### config.mk
export PLATFORM = asap7
export DESIGN_NAME = ibex_fetch_req_ctrl_flat
export DESIGN_NICKNAME = d
export VERILOG_FILES = /design/src/rtl/ibex_fetch_req_ctrl_if.sv /design/src/rtl/ibex_fetch_req_ctrl.sv /design/src/flat_wrapper.sv
export SDC_FILE = /design/constraint.sdc
export NUM_CORES = 1
export LEC_CHECK = 0
export BUFFER_PORTS_ARGS = -buffer_cell BUFx2_ASAP7_75t_R
export CAP_MARGIN = 25
export CORE_MARGIN = 1.5
export CORE_UTILIZATION = 45
export CORNER = TC
export DETAILED_ROUTE_END_ITERATION = 8
export GPL_ROUTABILITY_DRIVEN = 0
export PLACE_DENSITY = 0.71
export SLEW_MARGIN = 20
export SYNTH_ARGS = -nofsm -noshare
export SYNTH_HDL_FRONTEND = slang
export SYNTH_SLANG_ARGS = --single-unit
### constraint.sdc
# times in ps, capacitances in fF
create_clock -name clk_i -period 410 [get_ports clk_i]
set_clock_uncertainty 5 [all_clocks]
set_input_delay 20.5 -clock clk_i [delete_from_list [all_inputs] [get_ports clk_i]]
set_output_delay 20.5 -clock clk_i [all_outputs]
set_load 0.5 [all_outputs]
### src/rtl/ibex_fetch_req_ctrl_if.sv
// Instruction-bus handshake bundle between the fetch request controller and the memory side.
interface ibex_fetch_req_ctrl_if;
  logic        instr_req_o;
  logic        instr_gnt_i;
  logic [31:0] instr_addr_o;
  logic        instr_rvalid_i;
  logic [31:0] instr_rdata_i;
  logic        instr_err_i;

  modport master (
    output instr_req_o,
    output instr_addr_o,
    input  instr_gnt_i,
    input  instr_rvalid_i,
    input  instr_rdata_i,
    input  instr_err_i
  );

  modport slave (
    input  instr_req_o,
    input  instr_addr_o,
    output instr_gnt_i,
    output instr_rvalid_i,
    output instr_rdata_i,
    output instr_err_i
  );
endinterface

### src/rtl/ibex_fetch_req_ctrl.sv
// Fetch request controller: issues word-aligned instruction-bus requests, tracks outstanding
// responses in order and forwards non-discarded responses to the fetch FIFO with zero latency.
module ibex_fetch_req_ctrl #(
  parameter int unsigned NUM_REQS = 2
) (
  input  logic        clk_i,
  input  logic        rst_ni,
  input  logic        req_i,
  input  logic        branch_i,
  input  logic [31:0] addr_i,
  output logic        busy_o,
  ibex_fetch_req_ctrl_if.master bus,
  output logic        fifo_clear_o,
  output logic [31:0] fifo_addr_o,
  output logic        fifo_valid_o,
  output logic [31:0] fifo_rdata_o,
  output logic        fifo_err_o,
  input  logic        fifo_ready_i
);

  logic [31:2]         fetch_addr_q, fetch_addr_d;
  logic [31:2]         stored_addr_q, stored_addr_d;
  logic                stored_valid_q, stored_valid_d;
  logic [31:2]         held_addr_q, held_addr_d;
  logic                held_discard_q, held_discard_d;
  logic                pending_q, pending_d;
  logic [NUM_REQS-1:0] outstanding_q, outstanding_d;
  logic [NUM_REQS-1:0] discard_q, discard_d;

  logic        new_req;
  logic        req;
  logic        granted;
  logic        retire;
  logic        append_discard;
  logic        placed;
  logic [31:2] addr_word;

  assign fifo_clear_o = branch_i;
  assign fifo_addr_o  = addr_i;

  // outstanding_q is filled from index 0 upwards, so the top bit alone means "full".
  assign new_req = req_i & fifo_ready_i & ~outstanding_q[NUM_REQS-1] & ~pending_q;
  assign req     = rst_ni & (new_req | pending_q);
  assign granted = req & bus.instr_gnt_i;
  assign retire  = bus.instr_rvalid_i & outstanding_q[0];

  assign addr_word = pending_q      ? held_addr_q   :
                     branch_i       ? addr_i[31:2]  :
                     stored_valid_q ? stored_addr_q : fetch_addr_q;

  // A held request targets a stale address once any branch has passed it by.
  assign append_discard = pending_q & (held_discard_q | branch_i);

  assign bus.instr_req_o  = req;
  assign bus.instr_addr_o = {addr_word, 2'b00};

  assign fifo_valid_o = retire & ~discard_q[0] & ~branch_i;
  assign fifo_rdata_o = bus.instr_rdata_i;
  assign fifo_err_o   = bus.instr_err_i;
  assign busy_o       = req | (|outstanding_q);

  always_comb begin
    outstanding_d = outstanding_q;
    discard_d     = discard_q;
    placed        = 1'b0;
    if (retire) begin
      outstanding_d = outstanding_q >> 1;
      discard_d     = discard_q >> 1;
    end
    if (branch_i) begin
      discard_d = discard_d | outstanding_d;
    end
    for (int unsigned i = 0; i < NUM_REQS; i++) begin
      if (granted && !placed && !outstanding_d[i]) begin
        outstanding_d[i] = 1'b1;
        discard_d[i]     = append_discard;
        placed           = 1'b1;
      end
    end
  end

  always_comb begin
    fetch_addr_d   = fetch_addr_q;
    stored_addr_d  = stored_addr_q;
    stored_valid_d = stored_valid_q;
    held_addr_d    = held_addr_q;
    held_discard_d = held_discard_q;
    pending_d      = req & ~bus.instr_gnt_i;

    if (req && !bus.instr_gnt_i && !pending_q) begin
      held_addr_d    = addr_word;
      held_discard_d = 1'b0;
    end

    if (branch_i) begin
      if (pending_q && !bus.instr_gnt_i) begin
        stored_addr_d  = addr_i[31:2];
        stored_valid_d = 1'b1;
        held_discard_d = 1'b1;
      end else begin
        stored_valid_d = 1'b0;
        fetch_addr_d   = (granted && !pending_q) ? 30'(addr_i[31:2] + 30'd1) : addr_i[31:2];
      end
    end else if (granted && !append_discard) begin
      fetch_addr_d   = 30'(addr_word + 30'd1);
      stored_valid_d = 1'b0;
    end
  end

  always_ff @(posedge clk_i or negedge rst_ni) begin
    if (!rst_ni) begin
      fetch_addr_q   <= '0;
      stored_addr_q  <= '0;
      stored_valid_q <= 1'b0;
      held_addr_q    <= '0;
      held_discard_q <= 1'b0;
      pending_q      <= 1'b0;
      outstanding_q  <= '0;
      discard_q      <= '0;
    end else begin
      fetch_addr_q   <= fetch_addr_d;
      stored_addr_q  <= stored_addr_d;
      stored_valid_q <= stored_valid_d;
      held_addr_q    <= held_addr_d;
      held_discard_q <= held_discard_d;
      pending_q      <= pending_d;
      outstanding_q  <= outstanding_d;
      discard_q      <= discard_d;
    end
  end

endmodule

### src/flat_wrapper.sv
// flat-port wrapper written by rule: the top's interface ports become plain ports
module ibex_fetch_req_ctrl_flat 
#(
  parameter int unsigned NUM_REQS = 2
)
  (clk_i, rst_ni, req_i, branch_i, addr_i, busy_o, fifo_clear_o, fifo_addr_o, fifo_valid_o, fifo_rdata_o, fifo_err_o, fifo_ready_i, bus_instr_req_o, bus_instr_addr_o, bus_instr_gnt_i, bus_instr_rvalid_i, bus_instr_rdata_i, bus_instr_err_i);
  ibex_fetch_req_ctrl_if bus_i ();
  input  logic clk_i;
  input  logic rst_ni;
  input  logic req_i;
  input  logic branch_i;
  input  logic [31:0] addr_i;
  output logic busy_o;
  output logic fifo_clear_o;
  output logic [31:0] fifo_addr_o;
  output logic fifo_valid_o;
  output logic [31:0] fifo_rdata_o;
  output logic fifo_err_o;
  input  logic fifo_ready_i;
  output wire logic [$bits(bus_i.instr_req_o)-1:0] bus_instr_req_o;
  output wire logic [$bits(bus_i.instr_addr_o)-1:0] bus_instr_addr_o;
  input wire logic [$bits(bus_i.instr_gnt_i)-1:0] bus_instr_gnt_i;
  input wire logic [$bits(bus_i.instr_rvalid_i)-1:0] bus_instr_rvalid_i;
  input wire logic [$bits(bus_i.instr_rdata_i)-1:0] bus_instr_rdata_i;
  input wire logic [$bits(bus_i.instr_err_i)-1:0] bus_instr_err_i;
  assign bus_instr_req_o = bus_i.instr_req_o;
  assign bus_instr_addr_o = bus_i.instr_addr_o;
  assign bus_i.instr_gnt_i = bus_instr_gnt_i;
  assign bus_i.instr_rvalid_i = bus_instr_rvalid_i;
  assign bus_i.instr_rdata_i = bus_instr_rdata_i;
  assign bus_i.instr_err_i = bus_instr_err_i;
  ibex_fetch_req_ctrl #(.NUM_REQS(NUM_REQS)) u_core (.clk_i(clk_i), .rst_ni(rst_ni), .req_i(req_i), .branch_i(branch_i), .addr_i(addr_i), .busy_o(busy_o), .bus(bus_i), .fifo_clear_o(fifo_clear_o), .fifo_addr_o(fifo_addr_o), .fifo_valid_o(fifo_valid_o), .fifo_rdata_o(fifo_rdata_o), .fifo_err_o(fifo_err_o), .fifo_ready_i(fifo_ready_i));
endmodule
# Word-level counts from Yosys, hierarchy flattened
# Index checks and enable logic that the tools add are counted.
# Widths: inputs -> output; s select.
[word_totals]
output_inout_bits = 101
reg_bits = 97
[classes]
n_mux = 21
addsub = 2
eq_ne = 1
n_reduce_logical = 18
bitwise_logic = 19
[op_table]
columns = ["operator", "n"]
rows = [
  ["$mux 30", 7],
  ["$add 30x1->30 const B", 2],
  ["$mux 1", 11],
  ["$and 1x1->1", 10],
  ["$logic_and 1x1->1", 8],
  ["$logic_not 1->1", 6],
  ["$mux 2", 3],
  ["$not 1->1", 5],
  ["$reduce_and 2->1", 2],
  ["$or 1x1->1", 3],
  ["$ne 2x2->1 const B", 1],
  ["$or 2x2->2", 1],
  ["$reduce_bool 2->1", 1],
  ["$reduce_or 2->1", 1],
]

# Depth between registers and ports, before layout
# Gate-level depths: netlist of the first run.
[depth]
depth_word = 12
mapped_depth = 12
mapped_depth_nobuf = 9

# Worst setup path after synthesis of the first run
# Ideal clock, no wire load.
[synth_timing]
path_type = "reg-to-reg"
from = "register u_core.stored_valid_q"
to = "register u_core.fetch_addr_q[20] (netlist bit)"
setup_slack_ps = 12.1
arrival_ps = 368.5
path_buffers = 1
path_stages_with_launch = 10
required_ps = 380.6
cell_sequence = "DFFASRHQNx1 > BUFx3 > AND2x2 > AO21x1 > OR3x1 > OA211x2 > OR5x2 > OR3x1 > XNOR2x1 > AOI21x1"
[synth_between]
elab_chain_cells = 6
[synth_rtl]
columns = ["element", "line_no", "rtl"]
rows = [
  ["start, declared", "ibex_fetch_req_ctrl.sv:23", "logic stored_valid_q, stored_valid_d;"],
  ["start signal, assigned", "ibex_fetch_req_ctrl.sv:123", "stored_valid_q <= stored_valid_d;"],
  ["$mux 30", "ibex_fetch_req_ctrl.sv:49", "stored_valid_q ? stored_addr_q : fetch_addr_q;"],
  ["$mux 30", "ibex_fetch_req_ctrl.sv:48", "branch_i ? addr_i[31:2] :"],
  ["$mux 30", "ibex_fetch_req_ctrl.sv:47", "assign addr_word = pending_q ? held_addr_q :"],
  ["$add 30x1->30", "ibex_fetch_req_ctrl.sv:105", "fetch_addr_d = 30'(addr_word + 30'd1);"],
  ["$mux 30", "ibex_fetch_req_ctrl.sv:104", "end else if (granted && !append_discard) begin"],
  ["$mux 30", "ibex_fetch_req_ctrl.sv:95", "if (branch_i) begin"],
  ["end signal, assigned", "ibex_fetch_req_ctrl.sv:121", "fetch_addr_q <= fetch_addr_d;"],
  ["end, declared", "ibex_fetch_req_ctrl.sv:21", "logic [31:2] fetch_addr_q, fetch_addr_d;"],
]
# Every way passes these cells. The select of a mux whose other input is x is not followed.
# A chain may end at the register's enable or synchronous reset.

# Worst setup path in the final report of the first run
[layout_timing]
from = "register u_core.stored_valid_q"
to = "register u_core.fetch_addr_q[31] (netlist bit)"
# The elaborated chain is that of the path after synthesis.

==> run summary, run 1 <==
initial core utilization: 46.1%
Critical Path Start Type: flip-flop
outcome: finished with violations
site row count: 58
largest net degree at the start of global routing: 98
commonest cells in the netlist: BUFx2 (122), AO21x1 (103), DFFASRHQNx1 (97), NAND2x1 (73), INVx1 (67)
DIE WIDTH: 19.0 um
Synth top area share: 31.8%
VDD IR max: 2.65 mV
failing checks: negative hold slack
Min Clock Period, post-route: 404 ps
Worst R2R Start: u_core.stored_valid_q
unrepaired setup endpoints after global routing: yes
TritonRoute pass-1 iters: 4
post-route cell area: 132 um^2
# nets final: 1171
CP peak stage delay: 73 ps
synth warn: 1
crit path cell chain: BUFx6f > BUFx12f > OR3x1 > OA21x2 > OA211x2 > OR5x1 > NOR3x1 > AND4x2 > XOR2x1 > AO222x2
# DRC: 0
Fin Setup TNS: 0 ps
htree depth: 3
vias: 9535
later-pin clock latency in the skew report: 70 ps
Setup violations, final: 0
die area: 362 um^2
Filler cells: 1415
average size of a mapped cell: 0.126 um^2
worst hold slack: -5.22 ps
worst hold path type: input pin to asynchronous set/reset pin
IO Pins: 173
number of global-route vias before repair: 8195
initial drt markers: 293
Cells after Synth: 914
Worst-Margin Slew: 233 ps
Crit Path Max Fanout: 14
cell total after placement: 1146
WL M2: 1.13 mm
Setup crit end kind: flip-flop
Syn Std Cell Area: 115 um^2
top cells by area, synth: DFFASRHQNx1 (32%), AO21x1 (7.8%), BUFx2 (7.7%), OA21x2 (5.8%), NAND2x1 (5.5%)
power per cell area: 6650 nW/um^2
Die Y-Extent: 19.0 um
Cell Area, Placed: 125 um^2
diode count: 0
final wirelength: 3.03 mm
area delta synth->final: 14.0%
worst-case reg-to-reg path depth: 10
M4 wire len: 353 um
crit-path leading delay family: simple AND/OR/NAND/NOR gates
Max-Cap Viols: 0
first-pass GRT wire length: 4.60 mm
Sink Count: 97
relative slew slack: 27.2%
GRT Overall Usage: 9.90%
slowest library cell on the worst path: DFFASRHQNx1
Pins Over Slew Limit: 0
Cell variety after synth: 52
Clk Tree Root Cell: BUFx4
R2R Setup Slk: 6 ps
most numerous cell in the Yosys netlist: BUFx2
Core Region: 250 um^2
final hold viol count: 3
clk buf depth: 2
area leader, netlist: DFFASRHQNx1
CTS clk-pin slew, worst paths: 33 ps
CTS tree: done
routed wl M3: 1.45 mm
share of layout cells above drive strength 1: 41.6%
flops & latches, synth: 97
period utilization: 98.5%
hpwl dp: 2.21 mm
gr ovfl total: 0
port buffer count: 100
Fmax: 2480 MHz
Post-synth ARST share: 100%
crit path DAT: 451 ps
Crit path buffers/inverters: 2
Worst R2R End: u_core.fetch_addr_q[31]
Synth Flop Type: DFFASRHQNx1
DR WL/cell: 2.48 um
via/cell ratio: 7.82
fin cells: 1220
Num CTS Buffers: 9
post-synthesis sequential area ratio: 31.8%
CP Data Required Time: 457 ps
LEAKAGE: 96.4 nW
Setup Crit Path Kind: flip-flop to flip-flop
ANT nets after route: 0
[metal layers]
metal  GRT usage, %  vias to the layer above  part of all wire [%]
M4             2.41                      144                    12
M6           0.0675                        0                  0.13
M5             2.19                       10                   3.1
M7                0                        -                     0
M3             19.6                      730                    48
M2             24.1                     5293                    37
M1                -                     3358                     -
[worst max-delay path by stage]
stage | start | cells past startpoint | endpoint | slack (ps)
after floorplan | u_core.stored_valid_q | 9 | u_core.fetch_addr_q[20] | 12
after global routing | u_core.stored_valid_q | 10 | u_core.fetch_addr_q[31] | -0.8
after detailed placement | u_core.stored_valid_q | 10 | u_core.fetch_addr_q[31] | 8
after CTS | u_core.stored_valid_q | 10 | u_core.fetch_addr_q[31] | 2
after global placement | u_core.stored_valid_q | 10 | u_core.fetch_addr_q[31] | 11
final | u_core.stored_valid_q | 10 | u_core.fetch_addr_q[31] | 6
[cell type report]
| type | instances | area [um^2] | area share, % |
|---|---|---|---|
| Sequential cell | 97 | 36.8 | 27.9 |
| Multi-Input combinational cell | 607 | 64.8 | 49.2 |
| Tie cell | 99 | 4.33 | 3.29 |
| Clock buffer | 11 | 1.06 | 0.808 |
| Clock inverter | 5 | 0.685 | 0.520 |
| Tap cell | 116 | 3.38 | 2.57 |
| Inverter | 69 | 3.06 | 2.33 |
| Timing Repair Buffer | 216 | 17.6 | 13.4 |
[layout by cell type, fill, tap and decap left out, types with 7 or more instances in the layout]
| cell | synthesis | final |
|---|---|---|
| AND2x2 | 45 | 45 |
| AND3x1 | 41 | 40 |
| AND4x1 | 30 | 30 |
| AO21x1 | 103 | 103 |
| AOI21x1 | 25 | 25 |
| BUFx2 | 122 | 153 |
| BUFx3 | 10 | 51 |
| BUFx4 | 0 | 9 |
| BUFx6f | 5 | 13 |
| DFFASRHQNx1 | 97 | 97 |
| INVx1 | 67 | 67 |
| NAND2x1 | 73 | 72 |
| NOR2x1 | 20 | 20 |
| OA211x2 | 28 | 28 |
| OA21x2 | 66 | 66 |
| OA22x2 | 11 | 11 |
| OAI21x1 | 21 | 21 |
| OAI22x1 | 8 | 8 |
| OR2x2 | 15 | 15 |
| OR3x1 | 24 | 24 |
| TIEHIx1 | 1 | 97 |
| XNOR2x2 | 29 | 29 |
| XOR2x2 | 7 | 7 |
[report_power, final]
group	leakage, nW	switching (mW)	internal [mW]	total, mW
clock	1.79	0.106	0.0518	0.158
sequential	17.2	0.0419	0.320	0.362
combinational	77.3	0.175	0.181	0.356
total	96.4	0.323	0.553	0.876
[cell families after synthesis]
logic type      count (synthesis)  synth area share [%]
compound gates                292                  27.9
xor+xnor                       40                  5.61
buf+inv                       208                  12.1
flops                          97                  31.8
other cells                     2                0.0757
simple gates                  275                  22.5
[what timing repair did]
item | CTS | global route
hold buffers | 50 | 2
endpoints found under the hold margin | 96 | 2
setup endpoints to repair | 0 | 7
resized for setup | 0 | 3
setup buffers | 0 | 6
[tightest hold or removal path, stage by stage]
cell	delay [ps]
BUFx2	13
BUFx3	20
BUFx6f	52
[sequential cells by signal (all words and copies together) (netlist names)]
name                   cells
u_core.stored_addr_q      30
u_core.fetch_addr_q       30
u_core.held_discard_q      1
u_core.discard_q           2
u_core.outstanding_q       2
u_core.held_addr_q        30
u_core.pending_q           1
u_core.stored_valid_q      1
[per-stage QoR]
step | power [mW] | setup slack (ps) | util, %
floorplan | 0.646 | 12.1 | -
global placement | 0.711 | 11.3 | 50.1
detailed placement | 0.713 | 7.53 | 50.1
CTS | 0.872 | 2.39 | 52.2
global route | 0.905 | -0.763 | 52.6
finish | 0.876 | 6.31 | 52.6
Power figures use the tool's default switching activity.
==> inputs of run 2 (changes only) <==
- SETUP_SLACK_MARGIN: unset -> 50.0
==> run summary, run 2 (synthesized netlist as in run 1, its figures left out) <==
area of the multi-input gates: 66.2 um^2 (was 64.8 um^2)
LEAKAGE: 111 nW (was 96.4 nW)
crit path cell chain: BUFx6f > BUFx12f > BUFx12f > BUFx12f > BUFx3 > NAND2x1 > OA211x2 > OA31x2 > AND4x1 > AND4x2 > XOR2x1 > AO222x2 (was BUFx6f > BUFx12f > OR3x1 > OA21x2 > OA211x2 > OR5x1 > NOR3x1 > AND4x2 > XOR2x1 > AO222x2)
number of global-route vias before repair: 8348 (was 8195)
worst-case reg-to-reg path depth: 12 (was 10)
CP Data Required Time: 455 ps (was 457 ps)
diode count: 0 (unchanged)
CTS clk-pin slew, worst paths: 31 ps (was 33 ps)
period utilization: 98.8% (was 98.5%)
worst hold start: addr_i[29]
share of layout cells above drive strength 1: 45.2% (was 41.6%)
post-place setup slack: 6.41 ps (was 7.53 ps)
GRT Overall Usage: 9.94% (was 9.90%)
VDD IR max: 2.07 mV (was 2.65 mV)
final hold viol count: 0 (was 3)
die area: 362 um^2 (unchanged)
vias: 9752 (was 9535)
crit path DAT: 450 ps (was 451 ps)
crit-path leading delay family: buffers and inverters (was simple AND/OR/NAND/NOR gates)
IO Pins: 173 (unchanged)
Cell Area, Placed: 126 um^2 (was 125 um^2)
Largest regs: u_core.fetch_addr_q (30), u_core.held_addr_q (30), u_core.stored_addr_q (30) (unchanged)
Die Y-Extent: 19.0 um (unchanged)
htree depth: 3 (unchanged)
site row count: 58 (unchanged)
Min Clock Period, post-route: 405 ps (was 404 ps)
Clk Tree Root Cell: BUFx4 (unchanged)
Worst-Margin Slew: 171 ps (was 233 ps)
power per cell area: 6650 nW/um^2 (about the same)
Worst R2R Start: u_core.stored_valid_q (unchanged)
commonest non-fill, non-tap cell in the layout: BUFx2 (unchanged)
TritonRoute pass-1 iters: 4 (unchanged)
first-pass GRT wire length: 4.64 mm (was 4.60 mm)
cell total after placement: 1146 (unchanged)
hpwl dp: 2.18 mm (was 2.21 mm)
initial core utilization: 46.1% (unchanged)
CTS tree: done (unchanged)
ANT nets after route: 0 (unchanged)
most frequent CP cell: BUFx12f
Filler cells: 1341 (was 1415)
Fin Setup TNS: 0 ps (unchanged)
Setup violations, final: 0 (unchanged)
port buffer count: 100 (unchanged)
gr ovfl total: 0 (unchanged)
via/cell ratio: 7.72 (was 7.82)
relative slew slack: 46.5% (was 27.2%)
initial drt markers: 235 (was 293)
worst setup margin: 4.88 ps (was 6.31 ps)
Critical Path Source: u_core.stored_valid_q (unchanged)
worst hold path type: input pin to flip-flop (was input pin to asynchronous set/reset pin)
clk buf depth: 2 (unchanged)
# DRC: 0 (unchanged)
DR WL/cell: 2.45 um (was 2.48 um)
Setup Crit Path Kind: flip-flop to flip-flop (unchanged)
fin cells: 1263 (was 1220)
slowest library cell on the worst path: DFFASRHQNx1 (unchanged)
Pins Over Slew Limit: 0 (unchanged)
later-pin clock latency in the skew report: 69 ps (was 70 ps)
unrepaired setup endpoints after global routing: yes (unchanged)
Setup crit end kind: flip-flop (unchanged)
Core Region: 250 um^2 (unchanged)
DIE WIDTH: 19.0 um (unchanged)
Fmax: 2470 MHz (was 2480 MHz)
stages on the worst setup path: 12 (was 10)
register area: 36.8 um^2 (unchanged)
Max-Cap Viols: 0 (unchanged)
Crit Path Max Fanout: 7 (was 14)
Crit path buffers/inverters: 5 (was 2)
post-route cell area: 139 um^2 (was 132 um^2)
outcome: finished clean (was finished with violations)
Hold Path Stages: 4
Num CTS Buffers: 9 (unchanged)
most frequent cells in the layout: BUFx2 (137), AO21x1 (99), DFFASRHQNx1 (97), TIEHIx1 (97), BUFx3 (88) (was BUFx2 (153), AO21x1 (103), DFFASRHQNx1 (97), TIEHIx1 (97), NAND2x1 (72))
largest net degree at the start of global routing: 98 (unchanged)
Sink Count: 97 (unchanged)
area delta synth->final: 20.2% (was 14.0%)
final wirelength: 3.10 mm (was 3.03 mm)
Critical Path Start Type: flip-flop (unchanged)
CP peak stage delay: 70 ps (was 73 ps)
# nets final: 1214 (was 1171)
-- run 2: changes by cell type in the layout (fill, tap and decap cells not counted), moves of 5 or more --
cell,before,now
AND2x2,45,39
AND2x4,0,6
BUFx2,153,137
BUFx3,51,88
BUFx6f,13,24
INVx1,67,62
NAND2x1,72,67
NAND2x2,4,9
-- run 2: stage by stage --
stage	power (mW)	utilization, %	hold slack, ps
floorplan	0.646	-	-5.66
global placement	0.712	50.2	36.0
detailed placement	0.715	50.2	36.0
CTS	0.908	54.0	3.08
global route	0.953	55.5	1.03
finish	0.923	55.5	4.02
-- run 2: tightest hold or removal path, cell delays in order --
cell and delay (ps):
BUFx2 15, BUFx2 23, AND4x1 19, AO21x1 18
-- run 2: per-layer routing --
layer / share of wire, % / vias up / global-route usage, % / routed length [um]
M5: 3.4 / 10 / 2.49 / 105
M2: 36 / 5377 / 24.0 / 1110
M3: 49 / 771 / 20.1 / 1510
M6: 0.032 / 0 / 0.0675 / 1
M4: 12 / 151 / 1.81 / 378
M7: 0 / - / 0 / 0
M1: - / 3443 / - / -
-- run 2: report_power, final --
part	internal, mW	switching (mW)	total (mW)
logic	0.201	0.182	0.383
registers	0.320	0.0423	0.363
clock network	0.0758	0.102	0.178
-- run 2: worst paths after layout --
path	endpoint	slack, ps
max in group asynchronous	u_core.fetch_addr_q[30]	342
min reg2reg	u_core.held_addr_q[23]	50
max	u_core.fetch_addr_q[31]	5
min	u_core.stored_addr_q[29]	4
max reg2reg	u_core.fetch_addr_q[31]	5
min in group asynchronous	u_core.stored_valid_q	6
-- run 2: repair_timing --
| action | 4_1_cts | 5_1_grt |
|---|---|---|
| endpoints found under the setup margin | 48 | 54 |
| setup buffers | 23 | 25 |
| pin swaps | 20 | 34 |
| resized for setup | 27 | 38 |
| endpoints found under the hold margin | 110 | 0 |
| gates cloned | 4 | 1 |
| hold buffers | 48 | 0 |
-- run 2: area by class of cell --
cell class,count,area share [%]
tie,99,3.12
multi-input combinational,608,47.7
sequential,97,26.5
inverter,69,2.28
clock buffer,12,1.10
tap,116,2.44
timing repair buffer,258,16.6
clock inverter,4,0.273
==> inputs of run 3 (changes only) <==
- ABC_AREA: unset -> 1
- PLACE_DENSITY: 0.71 -> 0.7
- clock period: 410 -> 345 ps (I/O delays scaled with it)
==> run summary, run 3 <==
outcome: finished with violations (was finished clean)
failing checks: negative setup slack
Worst-Margin Slew: 183 ps (was 171 ps)
gr ovfl total: 0 (unchanged)
ANT nets after route: 0 (unchanged)
M3 GRT Util: 19.2% (was 20.1%)
post-route cell area: 158 um^2 (was 139 um^2)
Setup violations, final: 30 (was 0)
Core Region: 266 um^2 (was 250 um^2)
Worst R2R Start: u_core.stored_valid_q (unchanged)
Hold Path Stages: 4 (unchanged)
Post-synth ARST share: 100% (unchanged)
# DRC: 0 (unchanged)
Cell Area, Placed: 136 um^2 (was 126 um^2)
post-synthesis sequential area ratio: 30.3% (was 31.8%)
flops & latches, synth: 97 (unchanged)
Fmax: 2760 MHz (was 2470 MHz)
Pins Over Slew Limit: 0 (unchanged)
port buffer count: 100 (unchanged)
top cells by area, synth: DFFASRHQNx1 (30%), NOR2x1 (10%), AO21x1 (7.6%), NAND2x1 (7.5%), OAI21x1 (7.3%) (was DFFASRHQNx1 (32%), AO21x1 (7.8%), BUFx2 (7.7%), OA21x2 (5.8%), NAND2x1 (5.5%))
worst hold slack: 1.29 ps (was 4.02 ps)
Largest regs: u_core.fetch_addr_q (30), u_core.held_addr_q (30), u_core.stored_addr_q (30) (unchanged)
initial drt markers: 304 (was 235)
Sink Count: 97 (unchanged)
site row count: 60 (was 58)
Synth Flop Type: DFFASRHQNx1 (unchanged)
Die Y-Extent: 19.4 um (was 19.0 um)
Min Clock Period, post-route: 362 ps (was 405 ps)
worst setup margin: -17.0 ps (was 4.88 ps)
period utilization: 105% (was 98.8%)
TritonRoute pass-1 iters: 4 (unchanged)
Internal: 867 uW (was 597 uW)
Clk Tree Root Cell: BUFx4 (unchanged)
htree depth: 3 (unchanged)
later-pin clock latency in the skew report: 70 ps (was 69 ps)
worst hold endpoint: u_core.stored_addr_q[25] (was u_core.stored_addr_q[29])
vias: 10241 (was 9752)
Net Switching: 513 uW (was 326 uW)
average size of a mapped cell: 0.121 um^2 (was 0.126 um^2)
Critical Path Start Type: flip-flop (unchanged)
power per cell area: 8730 nW/um^2 (was 6650 nW/um^2)
clk buf depth: 2 (unchanged)
# nets final: 1414 (was 1214)
Max-Cap Viols: 0 (unchanged)
commonest cells in the netlist: NOR2x1 (142), AO21x1 (105), BUFx2 (104), NAND2x1 (104), DFFASRHQNx1 (97) (was BUFx2 (122), AO21x1 (103), DFFASRHQNx1 (97), NAND2x1 (73), INVx1 (67))
area leader, netlist: DFFASRHQNx1 (unchanged)
cell total after placement: 1291 (was 1146)
via/cell ratio: 6.98 (was 7.72)
Logic pwr share: 44.7% (was 41.5%)
Final Total Pwr: 1.38 mW (was 923 uW)
die area: 378 um^2 (was 362 um^2)
largest net degree at the start of global routing: 62 (was 98)
GRT Overall Usage: 10.3% (was 9.94%)
CTS clk-pin slew, worst paths: 31 ps (about the same)
unrepaired setup endpoints after global routing: yes (unchanged)
synth warn: 1 (unchanged)
post-place setup slack: -27.9 ps (was 6.41 ps)
DR WL/cell: 2.31 um (was 2.45 um)
Reg power frac: 40.3% (was 39.3%)
IO Pins: 173 (unchanged)
area delta synth->final: 30.1% (was 20.2%)
commonest non-fill, non-tap cell in the layout: BUFx2 (unchanged)
Crit Path Max Fanout: 8 (was 7)
first-pass GRT wire length: 5.02 mm (was 4.64 mm)
hpwl dp: 2.36 mm (was 2.18 mm)
worst hold start: addr_i[25] (was addr_i[29])
LEAKAGE: 129 nW (was 111 nW)
switching share of power: 37.2% (was 35.3%)
crit path DAT: 409 ps (was 450 ps)
Setup Crit Path Kind: flip-flop to flip-flop (unchanged)
Num CTS Buffers: 9 (unchanged)
most numerous cell in the Yosys netlist: NOR2x1 (was BUFx2)
worst hold path type: input pin to flip-flop (unchanged)
final wirelength: 3.39 mm (was 3.10 mm)
number of global-route vias before repair: 8868 (was 8348)
R2R Setup Slk: -17 ps (was 5 ps)
relative slew slack: 42.7% (was 46.5%)
Setup crit end kind: flip-flop (unchanged)
GR peak layer: M2 (unchanged)
M2 Usage GRT: 26.8% (was 24.0%)
Syn Std Cell Area: 122 um^2 (was 115 um^2)
initial core utilization: 45.7% (was 46.1%)
CP Data Required Time: 392 ps (was 455 ps)
Cells after Synth: 1008 (was 914)
diode count: 0 (unchanged)
Cell variety after synth: 33 (was 52)
DIE WIDTH: 19.4 um (was 19.0 um)
Worst R2R End: u_core.fetch_addr_q[31] (unchanged)
fin cells: 1467 (was 1263)
clock share of power: 15.0% (was 19.2%)
most frequent cells in the layout: BUFx2 (153), BUFx3 (135), NOR2x1 (111) (was BUFx2 (137), AO21x1 (99), DFFASRHQNx1 (97), TIEHIx1 (97), BUFx3 (88))
final hold viol count: 0 (unchanged)
CTS tree: done (unchanged)
M4 Usage GRT: 2.36% (was 1.81%)
Synth top area share: 30.3% (was 31.8%)
worst-case reg-to-reg path depth: 13 (was 12)
VDD IR max: 4.00 mV (was 2.07 mV)
share of layout cells above drive strength 1: 42.5% (was 45.2%)
-- run 3: changes by cell type after synthesis, sizes merged, moves of 17 or more --
cell   previous run  this run
OAI21            21        76
NOR2             21       149
OA21             66        18
XNOR2            31         4
OA211            28         0
BUF             139       122
NAND2            76       118
AND4             32         7
AOI21            25        70
OR2              15        33
-- run 3: cells by family after synthesis --
kind of cell / synth area share, %
compound gates: 24.3
xor+xnor: 2.52
buf+inv: 10.8
flops: 30.3
other cells: 0.0720
simple gates: 32.0
-- run 3: worst max-delay path by stage --
| stage | start | to | depth (start not counted) |
|---|---|---|---|
| 2_1_floorplan | u_core.stored_valid_q | u_core.fetch_addr_q[27] | 15 |
| 6_report | u_core.stored_valid_q | u_core.fetch_addr_q[31] | 13 |
| 5_1_grt | u_core.stored_valid_q | u_core.fetch_addr_q[31] | 13 |
| 4_1_cts | u_core.stored_valid_q | u_core.fetch_addr_q[16] | 13 |
| 3_5_place_dp | u_core.stored_valid_q | u_core.fetch_addr_q[27] | 12 |
| 3_3_place_gp | u_core.stored_valid_q | u_core.fetch_addr_q[27] | 12 |
-- run 3: area by class of cell --
cell class | count | area (um^2)
tie | 99 | 4.33
fill | 1348 | 108
tap | 120 | 3.50
clock inverter | 3 | 0.262
clock buffer | 13 | 1.55
multi-input combinational | 718 | 75.6
inverter | 71 | 3.46
sequential | 97 | 36.8
timing repair buffer | 343 | 32.3
timing repair inverter | 3 | 0.379
-- run 3: metal layers --
metal  routed length [um]  share of wire, %  up-vias
M7                      0                 0        -
M6                      1             0.029        0
M5                     81               2.4       12
M4                    425                13      113
M3                   1560                46      786
M2                   1320                39     5566
M1                      -                 -     3764
-- run 3: power groups by stage --
stage	Combinational, mW	Sequential (mW)	Clock, mW
after CTS	0.579	0.544	0.207
final	0.617	0.557	0.207
after detailed placement	0.510	0.550	0
after global placement	0.503	0.552	0
after global routing	0.643	0.560	0.216
after floorplan	0.401	0.535	0
-- run 3: metrics by stage --
stage,utilization [%],setup TNS (ps)
final,59.5,-246
after global routing,59.5,-460
after CTS,57.5,-38.3
after detailed placement,51.2,-385
after global placement,51.2,-295
after floorplan,-,0
-- run 3: timing repair --
item / CTS / global route
hold buffers: 70 / 2
gates cloned: 14 / 5
setup buffers: 55 / 14
setup endpoints to repair: 92 / 122
endpoints found under the hold margin: 96 / 2
gates resized for setup: 98 / 71
pin swaps: 44 / 55
-- run 3: critical path, stage by stage, from the launching register on --
cell         delay, ps
DFFASRHQNx1         75
BUFx6f              35
INVx8               18
NOR2x1              14
NOR2x1              18
OAI21x1             21
NAND2x1             23
NOR2x1              21
NAND2x1             24
NOR2x2              21
NAND2x2             20
OR2x2               23
NAND2x1             10
AOI21x1             13
